`src/rtl/traffic_phase_scheduler_if.sv`:
```
// Detector/lamp bundle for traffic_phase_scheduler: the master drives the
// detectors and the slave (the scheduler) drives the lamps and status.
interface traffic_phase_scheduler_if;
  logic       car1_req;
  logic       car2_req;
  logic       ped_req;
  logic       Road1_G;
  logic       Road1_Y;
  logic       Road1_R;
  logic       Road2_G;
  logic       Road2_Y;
  logic       Road2_R;
  logic       Walk_G;
  logic       Walk_R;
  logic [2:0] phase;
  logic       ped_wait;

  modport master (
    output car1_req, car2_req, ped_req,
    input  Road1_G, Road1_Y, Road1_R, Road2_G, Road2_Y, Road2_R,
    input  Walk_G, Walk_R, phase, ped_wait
  );

  modport slave (
    input  car1_req, car2_req, ped_req,
    output Road1_G, Road1_Y, Road1_R, Road2_G, Road2_Y, Road2_R,
    output Walk_G, Walk_R, phase, ped_wait
  );
endinterface

```
`src/rtl/traffic_phase_scheduler.sv`:
```
// Demand-actuated round-robin phase scheduler (Road1 -> Road2 -> Walk) with registered lamps.
// Optional build macro PED_PRIORITY_EN: pending pedestrian demand preempts round-robin and cuts green at G_MIN.
module traffic_phase_scheduler #(
  parameter int G_MIN   = 10,
  parameter int G_MAX   = 40,
  parameter int Y_LEN   = 5,
  parameter int GAP_LEN = 2,
  parameter int WG_LEN  = 26,
  parameter int BLK_LEN = 6,
  parameter int CNT_W   = 8
) (
  input  logic                      clk,
  input  logic                      rst,
  traffic_phase_scheduler_if.slave  bus
);

  typedef enum logic [2:0] {
    IDLE  = 3'd0,
    R1G   = 3'd1,
    R1Y   = 3'd2,
    R2G   = 3'd3,
    R2Y   = 3'd4,
    WALK  = 3'd5,
    BLINK = 3'd6,
    GAP   = 3'd7
  } state_t;

  localparam logic [CNT_W-1:0] G_MIN_C   = CNT_W'(G_MIN);
  localparam logic [CNT_W-1:0] G_MAX_C   = CNT_W'(G_MAX);
  localparam logic [CNT_W-1:0] Y_LEN_C   = CNT_W'(Y_LEN);
  localparam logic [CNT_W-1:0] GAP_LEN_C = CNT_W'(GAP_LEN);
  localparam logic [CNT_W-1:0] WG_LEN_C  = CNT_W'(WG_LEN);
  localparam logic [CNT_W-1:0] BLK_LEN_C = CNT_W'(BLK_LEN);
  localparam logic [CNT_W-1:0] T_SAT_C   = (G_MAX > WG_LEN) ? G_MAX_C : WG_LEN_C;
  localparam logic [CNT_W-1:0] T_ONE_C   = CNT_W'(1);

  state_t           state;
  state_t           state_nxt;
  state_t           last;
  state_t           last_nxt;
  state_t           grant;
  logic [CNT_W-1:0] t;
  logic [CNT_W-1:0] t_nxt;
  logic             pend1;
  logic             pend2;
  logic             pendp;
  logic             pend1_nxt;
  logic             pend2_nxt;
  logic             pendp_nxt;
  logic             ped_cut;
  logic [7:0]       lamp;
  logic [7:0]       lamp_nxt;

  // First pending phase after the last granted one; IDLE when nothing waits.
  function automatic state_t arbitrate(input state_t last_g, input logic p1,
                                       input logic p2, input logic pp);
    state_t g;
    g = IDLE;
    case (last_g)
      R1G:     g = p2 ? R2G : (pp ? WALK : (p1 ? R1G : IDLE));
      R2G:     g = pp ? WALK : (p1 ? R1G : (p2 ? R2G : IDLE));
      default: g = p1 ? R1G : (p2 ? R2G : (pp ? WALK : IDLE));
    endcase
`ifdef PED_PRIORITY_EN
    if (pp) g = WALK;
`endif
    return g;
  endfunction

  function automatic logic green_done(input logic [CNT_W-1:0] tc, input logic other,
                                      input logic own);
    return (tc >= G_MIN_C) && other && (!own || (tc == G_MAX_C));
  endfunction

  // Lamp order: R1G R1Y R1R R2G R2Y R2R WG WR.
  function automatic logic [7:0] lamp_decode(input state_t s, input logic blink_on);
    logic [7:0] l;
    l = 8'b0010_0101;
    case (s)
      R1G:     l = 8'b1000_0101;
      R1Y:     l = 8'b0100_0101;
      R2G:     l = 8'b0011_0001;
      R2Y:     l = 8'b0010_1001;
      WALK:    l = 8'b0010_0110;
      BLINK:   l = {6'b001001, blink_on, 1'b0};
      default: l = 8'b0010_0101;
    endcase
    return l;
  endfunction

  always_comb begin
    state_nxt = state;
    last_nxt  = last;
    t_nxt     = (t >= T_SAT_C) ? t : t + T_ONE_C;
    grant     = arbitrate(last, pend1, pend2, pendp);
    ped_cut   = 1'b0;
`ifdef PED_PRIORITY_EN
    ped_cut   = pendp && (t >= G_MIN_C);
`endif
    case (state)
      IDLE:    if (grant != IDLE) state_nxt = grant;
      R1G:     if (green_done(t, pend2 | pendp, bus.car1_req) || ped_cut) state_nxt = R1Y;
      R1Y:     if (t == Y_LEN_C) state_nxt = GAP;
      R2G:     if (green_done(t, pend1 | pendp, bus.car2_req) || ped_cut) state_nxt = R2Y;
      R2Y:     if (t == Y_LEN_C) state_nxt = GAP;
      WALK:    if (t == WG_LEN_C) state_nxt = BLINK;
      BLINK:   if (t == BLK_LEN_C) state_nxt = GAP;
      GAP:     if (t == GAP_LEN_C) state_nxt = grant;
      default: state_nxt = IDLE;
    endcase
    if (state_nxt != state) begin
      t_nxt = T_ONE_C;
      if (state_nxt == R1G || state_nxt == R2G || state_nxt == WALK) last_nxt = state_nxt;
    end
    // Entering or holding the served phase clears its request; elsewhere requests accumulate.
    pend1_nxt = (state_nxt == R1G)  ? 1'b0 : (pend1 | (bus.car1_req && state != R1G));
    pend2_nxt = (state_nxt == R2G)  ? 1'b0 : (pend2 | (bus.car2_req && state != R2G));
    pendp_nxt = (state_nxt == WALK) ? 1'b0 : (pendp | (bus.ped_req && state != WALK));
    lamp_nxt  = lamp_decode(state_nxt, ~t_nxt[0]);
  end

  always_ff @(posedge clk) begin
    if (rst) begin
      state <= IDLE;
      last  <= WALK;
      t     <= T_ONE_C;
      pend1 <= 1'b0;
      pend2 <= 1'b0;
      pendp <= 1'b0;
      lamp  <= 8'b0010_0101;
    end else begin
      state <= state_nxt;
      last  <= last_nxt;
      t     <= t_nxt;
      pend1 <= pend1_nxt;
      pend2 <= pend2_nxt;
      pendp <= pendp_nxt;
      lamp  <= lamp_nxt;
    end
  end

  assign bus.Road1_G  = lamp[7];
  assign bus.Road1_Y  = lamp[6];
  assign bus.Road1_R  = lamp[5];
  assign bus.Road2_G  = lamp[4];
  assign bus.Road2_Y  = lamp[3];
  assign bus.Road2_R  = lamp[2];
  assign bus.Walk_G   = lamp[1];
  assign bus.Walk_R   = lamp[0];
  assign bus.phase    = state;
  assign bus.ped_wait = pendp;

endmodule

```
`src/flat_wrapper.sv`:
```
// flat-port wrapper written by rule: the top's interface ports become plain ports
module traffic_phase_scheduler_flat 
#(
  parameter int G_MIN   = 10,
  parameter int G_MAX   = 40,
  parameter int Y_LEN   = 5,
  parameter int GAP_LEN = 2,
  parameter int WG_LEN  = 26,
  parameter int BLK_LEN = 6,
  parameter int CNT_W   = 8
)
  (clk, rst, bus_car1_req, bus_car2_req, bus_ped_req, bus_Road1_G, bus_Road1_Y, bus_Road1_R, bus_Road2_G, bus_Road2_Y, bus_Road2_R, bus_Walk_G, bus_Walk_R, bus_phase, bus_ped_wait);
  traffic_phase_scheduler_if bus_i ();
  input  logic clk;
  input  logic rst;
  input wire logic [$bits(bus_i.car1_req)-1:0] bus_car1_req;
  input wire logic [$bits(bus_i.car2_req)-1:0] bus_car2_req;
  input wire logic [$bits(bus_i.ped_req)-1:0] bus_ped_req;
  output wire logic [$bits(bus_i.Road1_G)-1:0] bus_Road1_G;
  output wire logic [$bits(bus_i.Road1_Y)-1:0] bus_Road1_Y;
  output wire logic [$bits(bus_i.Road1_R)-1:0] bus_Road1_R;
  output wire logic [$bits(bus_i.Road2_G)-1:0] bus_Road2_G;
  output wire logic [$bits(bus_i.Road2_Y)-1:0] bus_Road2_Y;
  output wire logic [$bits(bus_i.Road2_R)-1:0] bus_Road2_R;
  output wire logic [$bits(bus_i.Walk_G)-1:0] bus_Walk_G;
  output wire logic [$bits(bus_i.Walk_R)-1:0] bus_Walk_R;
  output wire logic [$bits(bus_i.phase)-1:0] bus_phase;
  output wire logic [$bits(bus_i.ped_wait)-1:0] bus_ped_wait;
  assign bus_i.car1_req = bus_car1_req;
  assign bus_i.car2_req = bus_car2_req;
  assign bus_i.ped_req = bus_ped_req;
  assign bus_Road1_G = bus_i.Road1_G;
  assign bus_Road1_Y = bus_i.Road1_Y;
  assign bus_Road1_R = bus_i.Road1_R;
  assign bus_Road2_G = bus_i.Road2_G;
  assign bus_Road2_Y = bus_i.Road2_Y;
  assign bus_Road2_R = bus_i.Road2_R;
  assign bus_Walk_G = bus_i.Walk_G;
  assign bus_Walk_R = bus_i.Walk_R;
  assign bus_phase = bus_i.phase;
  assign bus_ped_wait = bus_i.ped_wait;
  traffic_phase_scheduler #(.G_MIN(G_MIN), .G_MAX(G_MAX), .Y_LEN(Y_LEN), .GAP_LEN(GAP_LEN), .WG_LEN(WG_LEN), .BLK_LEN(BLK_LEN), .CNT_W(CNT_W)) u_core (.clk(clk), .rst(rst), .bus(bus_i));
endmodule
```
`config.mk`:
```
export PLATFORM = asap7
export DESIGN_NAME = traffic_phase_scheduler_flat
export DESIGN_NICKNAME = d
export VERILOG_FILES = /design/src/rtl/traffic_phase_scheduler_if.sv /design/src/rtl/traffic_phase_scheduler.sv /design/src/flat_wrapper.sv
export SDC_FILE = /design/constraint.sdc
export NUM_CORES = 1
export LEC_CHECK = 0
export ABC_CLOCK_PERIOD_IN_PS = 1395
export BUFFER_PORTS_ARGS = -buffer_cell BUFx2_ASAP7_75t_R
export CORE_ASPECT_RATIO = 1.25
export CORE_MARGIN = 3
export CORE_UTILIZATION = 25
export CORNER = WC
export DETAILED_ROUTE_END_ITERATION = 12
export PLACE_DENSITY = 0.47
export SLEW_MARGIN = 20
export SYNTH_ARGS = -nofsm -noshare
export SYNTH_HDL_FRONTEND = slang
export SYNTH_SLANG_ARGS = --single-unit
```
`constraint.sdc`:
```
# times in ps, capacitances in fF
create_clock -name clk -period 1395 [get_ports clk]
set_input_delay 209.25 -clock clk [delete_from_list [all_inputs] [get_ports clk]]
set_output_delay 209.25 -clock clk [all_outputs]
set_load 1 [all_outputs]
```
# After elaboration in Yosys (flattened, before gate mapping)
# Index checks and enable logic that the tools add are counted.
[totals] reg_bits=25 inputBits=5 out_inout_bits=12 elab_cells=83
[op_classes] n_addsub=1 n_lt_le_gt_ge=2 eq_ne=24 muxes=21 n_bitwise=6 n_reduce_logical=21
[ops] operator="one-hot mux 8 bit (6 select lines)" count=1
[ops] operator="two-way mux 3 bit" count=14
[ops] operator="== test 3 bit, second input constant" count=7
[ops] operator="one-hot mux 3 bit (7 select lines)" count=1
[ops] operator="== test 8 x 3 -> 1 bit, second input constant" count=2
[ops] operator="== test 3 x 2 -> 1 bit, second input constant" count=5
[ops] operator="OR reduction 2 bit" count=5
[ops] operator="== test 3 x 1 -> 1 bit, second input constant" count=3
[ops] operator="adder 8 x 1 -> 8 bit, second input constant" count=1
[ops] operator="== test 8 x 2 -> 1 bit, second input constant" count=1
[ops] operator="== test 8 x 5 -> 1 bit, second input constant" count=1
[ops] operator="== test 8 x 6 -> 1 bit, second input constant" count=1
[ops] operator=">= comparator 8 x 4 -> 1 bit, second input constant" count=1
[ops] operator=">= comparator 8 x 6 -> 1 bit, second input constant" count=1
[ops] operator="logical AND 1 bit" count=7
[ops] operator="one-hot mux 3 bit (2 select lines)" count=1
[ops] operator="bitwise OR 1 bit" count=5
[ops] operator="logical OR 1 bit" count=4
[ops] operator="logical NOT 3 bit" count=1
[ops] operator="two-way mux 1 bit" count=3
[ops] operator="!= test 3 x 1 -> 1 bit, second input constant" count=1
[ops] operator="!= test 3 x 2 -> 1 bit, second input constant" count=1
[ops] operator="!= test 3 bit" count=1
[ops] operator="!= test 3 bit, second input constant" count=1
[ops] operator="5 further kinds" count=6

# Logic depth before layout (Yosys ltp)
[logic_depth] word_depth=11 ltp_mapped=10 depth_no_buf=8

# Worst setup path before layout
# No wires, ideal clock.
[synth_path] kind="input to register" from="in bus_car1_req" to="reg u_core.t[2]" setup_time_ps=29.2 t_arrival_ps=569.9 required_ps=1365.8 path_slack_ps=795.9 stages=7 n_path_buf=0 cell_sequence="INVx1 AO21x1 AO33x2 AOI211x1 XNOR2x2 AND4x2 AND3x2"
[synth_between] elab_chain_cells=7
[synth_lines] element="start: declaration" line_no="flat_wrapper.sv:16" text="input wire logic [$bits(bus_i.car1_req)-1:0] bus_car1_req;"
[synth_lines] element="logical NOT 1 bit" line_no="traffic_phase_scheduler.sv:72" text="return (tc >= G_MIN_C) && other && (!own || (tc == G_MAX_C));"
[synth_lines] element="logical OR 1 bit" line_no="traffic_phase_scheduler.sv:72"
[synth_lines] element="logical AND 1 bit" line_no="traffic_phase_scheduler.sv:72"
[synth_lines] element="two-way mux 3 bit" line_no="traffic_phase_scheduler.sv:102" text="R1G: if (green_done(t, pend2 | pendp, bus.car1_req) || ped_cut) state_nxt = R1Y;"
[synth_lines] element="one-hot mux 3 bit (7 select lines)" line_no="traffic_phase_scheduler.sv:100" text="case (state)"
[synth_lines] element="!= test 3 bit" line_no="traffic_phase_scheduler.sv:111" text="if (state_nxt != state) begin"
[synth_lines] element="OR reduction 2 bit (no source line)"
[synth_lines] element="end signal: assignment" line_no="traffic_phase_scheduler.sv:134" text="t <= t_nxt;"
[synth_lines] element="end: declaration" line_no="traffic_phase_scheduler.sv:42" text="logic [CNT_W-1:0] t;"
# No other way between the ends.
# A chain may end at the register's enable or synchronous reset.

# Final worst setup path
[layout_path] from="reg u_core.state[1], in the netlist u_core.bus.phase[1]" to="reg u_core.t[2]"
[layout_between] elab_chain_cells=5 elab_cells_between_ends=19 classes_between="eq/ne (8); mux (8); reduce/logical (3)"
[layout_lines] element="start: declaration" line_no="traffic_phase_scheduler.sv:37" text="state_t state;"
[layout_lines] element="start signal: assignment" line_no="traffic_phase_scheduler.sv:132" text="state <= state_nxt;"
[layout_lines] element="== test 3 x 2 -> 1 bit / == test 3 bit (equally long branches)" line_no="traffic_phase_scheduler.sv:100"
[layout_lines] element="OR reduction 2 bit (no source line)"
[layout_lines] element="one-hot mux 3 bit (7 select lines)" line_no="traffic_phase_scheduler.sv:100"
[layout_lines] element="!= test 3 bit *" line_no="traffic_phase_scheduler.sv:111"
[layout_lines] element="OR reduction 2 bit (no source line) *"
# Mark *: on every way between the ends. The rest lies on a longest branch, timed or not.

==> impl_metrics.ini <==
[status]
outcome = completed

[grt]
grt_pass1_vias = 1406
grt_overflow = 0
grt_first_pass_wirelength_um = 715
track_usage = 0.0236
grt_max_degree = 17

[route]
ant_nets = 0
dr_total_vias = 1553
routedWlPerCell_um = 1.73
vias_per_cell = 5.88
route.m4.wl_um = 24
top_layer = M5
first_pass_iters = 2
drt_iter0_markers = 22
routed_wl_um = 457
drc = 0
m2_length_um = 199
dr_wl_m3_um = 227

[critical_path]
cp_num_buf_inv = 0
regToRegSetupSlack_ps = 783
crit_path_max_fanout = 11
cpMaxStageDelayCell = DFFHQNx1
crit_arrival_ps = 670
r2r_start = u_core.bus.phase[1]$_SDFF_PP0_
crit_family = compound AO/OA/AOI/OAI gates
worstRegToRegCells = 7
worst_setup_path_start_kind = flop
reg2reg_to = u_core.t[2]$_SDFFE_PP0N_
max_stage_delay_ps = 150
crit_type = flop to flop
worstPathCellList = NOR2x1, OA21x2, AO222x2, AOI211x1, XNOR2x2, AND4x2, AND3x2
end_kind = flop
worst_ep_required_time_ps = 1453

[cells_and_area]
drive_gt1_frac = 0.300
layout_commonest_cell = INVx1
ff_latch_area_sq_um = 7.29
final_cell_mix = INVx1 (33), DFFHQNx1 (25), BUFx2 (19), AND2x2 (13)
fill_cells = 416
syn_to_final_growth_pct = 13.5
final_cell_area_sq_um = 24.5
n_antenna_cell = 0
multi_input_area_sq_um = 12.1
nets = 196

[cts]
clk_latency_ps = 79
clock-sinks = 25
hold_buffers = 0
htree_levels = 1
path_clk_slew_ps = 76
cts_max_path_buffers = 2
cts_buffers = 3
ctsResizeCount = 0
cts_tree = done
cts_setup_buffers = 0
clockRootBuffer = BUFx2

[place]
globalplace.congestion = 0.518
place_area_sq_um = 24.2
dpl.hpwl_um = 373
dp_worst_setup_slack_ps = 746
io_buffers = 16

[synth]
synthesis.nets = 183
synthSimpleGateAreaFrac = 0.310
synth_area_sq_um = 21.6
yosys.area_share.xor_xnor = 0.0445
synth_adder_area_share = 0
async_flop_share = 0
syn_inst = 178
ys_ff_latch = 25
synth_compound_area_frac = 0.204
yosys.cell_types.count = 33
synth.avg_cell_area_sq_um = 0.121
yosys_warnings = 1
synth_comb_area_leader = simple AND/OR/NAND/NOR gates
synthFlopType = DFFHQNx1
ys_seq_area_frac = 0.337

[hold_path]
min_to = u_core.t[6]$_SDFFE_PP0N_
min_delay_path_depth = 2
min_path_type = flop to flop
hold_path_startpoint = u_core.t[6]$_SDFFE_PP0N_

[floorplan]
core_area_sq_um = 82.5
die_area_sq_um = 235
die_y_um = 16.4
io_pins = 17
initial_utilization = 0.262
rows = 37
dieWidth_um = 14.3

[sta]
worst_pin_slew_ps = 148
finalCritPeriodShare = 0.438
period_needed_ps = 612
maxSlewHeadroom = 0.538
setup_violations = 0
max_freq_mhz = 1630
rsz0062_at_grt = false
finalHoldViolCount = 0
final_max_slew_viol_count = 0
finalClockSkew_ps = 8.73
fin_tns_setup_ps = 0
fin_ws_ps = 783

[power_and_ir_drop]
vdd_drop_max_v = 0.000713
pwr_density_cell_mw_per_mm2 = 3680
netSwitchingPower_uw = 37.7
p_seq_frac = 0.344
internal_power_uw = 52.1
leakage_uw = 0.280
combPwrFrac = 0.569
clockPowerShare = 0.088
swShare = 0.419

[run]
max_cap_violations = 0
## per-stage QoR
step                std cells  utilization  power (uW)  hold WS, ps
floorplan                 178            -        76.4          107
global placement          260        0.293        83.8          111
detailed placement        260        0.293        83.6          113
CTS                       264        0.297        91.2          111
global route              264        0.297        94.9          116
finish                    264        0.297        90.1          110
## power groups by stage
stage               Combinational [uW]  Clock (uW)  Sequential, uW
floorplan                         47.9           0            28.5
CTS                               51.9        8.18            31.1
global route                      54.9        8.54            31.5
global placement                  51.9           0            31.9
finish                            51.3        7.91            31.0
detailed placement                51.8           0            31.9
## worst register-to-register path, stage delays in order, from the launching register on
cell and delay (ps):
DFFHQNx1 150, NOR2x1 58, OA21x2 47, AO222x2 68
AOI211x1 76, XNOR2x2 70, AND4x2 73, AND3x2 51
## worst max-delay path by stage
| stage | from | depth (start not counted) | end | slack, ps |
|---|---|---|---|---|
| 2_1_floorplan | bus_car1_req | 7 | u_core.t[2]$_SDFFE_PP0N_ | 796 |
| 3_3_place_gp | bus_car1_req | 8 | u_core.t[2]$_SDFFE_PP0N_ | 752 |
| 3_5_place_dp | bus_car1_req | 8 | u_core.t[2]$_SDFFE_PP0N_ | 746 |
| 4_1_cts | u_core.bus.phase[1]$_SDFF_PP0_ | 7 | u_core.t[2]$_SDFFE_PP0N_ | 780 |
| 5_1_grt | u_core.bus.phase[2]$_SDFF_PP0_ | 8 | u_core.t[2]$_SDFFE_PP0N_ | 756 |
| 6_report | u_core.bus.phase[1]$_SDFF_PP0_ | 7 | u_core.t[2]$_SDFFE_PP0N_ | 783 |
## cell type report
cell class	count	share of cell area
multi-input combinational	111	0.492
sequential	25	0.297
tap	74	0.0880
inverter	34	0.0612
timing repair buffer	16	0.0476
clock buffer	3	0.00892
clock inverter	1	0.00476
## Yosys cell counts (6+ instances only)
master / count / area (sq um)
AND2x2: 13 / 1.14
AND3x1: 6 / 0.525
AND4x1: 6 / 0.612
AO21x1: 10 / 0.875
AOI21x1: 7 / 0.816
DFFHQNx1: 25 / 7.29
INVx1: 33 / 1.44
NAND2x1: 7 / 0.612
NOR2x1: 10 / 0.875
OR3x1: 8 / 0.700
## state kept, by name, summed over array words and instances (netlist names)
register             cells
u_core.bus.ped_wait      1
u_core.bus.phase         3
u_core.lamp              8
u_core.last              3
u_core.pend1             1
u_core.pend2             1
u_core.t                 8
## cell families (layout without fill, tap and decap cells)
logic type             Yosys count  in the layout
buffers and inverters           42             54
AO/OA/AOI/OAI                   37             37
AND/OR/NAND/NOR                 68             68
XOR/XNOR                         6              6
flip-flops                      25             25
## routing by layer
| metal | track usage | vias up |
|---|---|---|
| M3 | 0.0481 | 58 |
| M5 | 0.00463 | 0 |
| M1 | - | 631 |
| M7 | 0 | - |
| M4 | 0.00874 | 12 |
| M2 | 0.0519 | 852 |
| M6 | 0 | 0 |
Power figures use the tool's default switching activity.
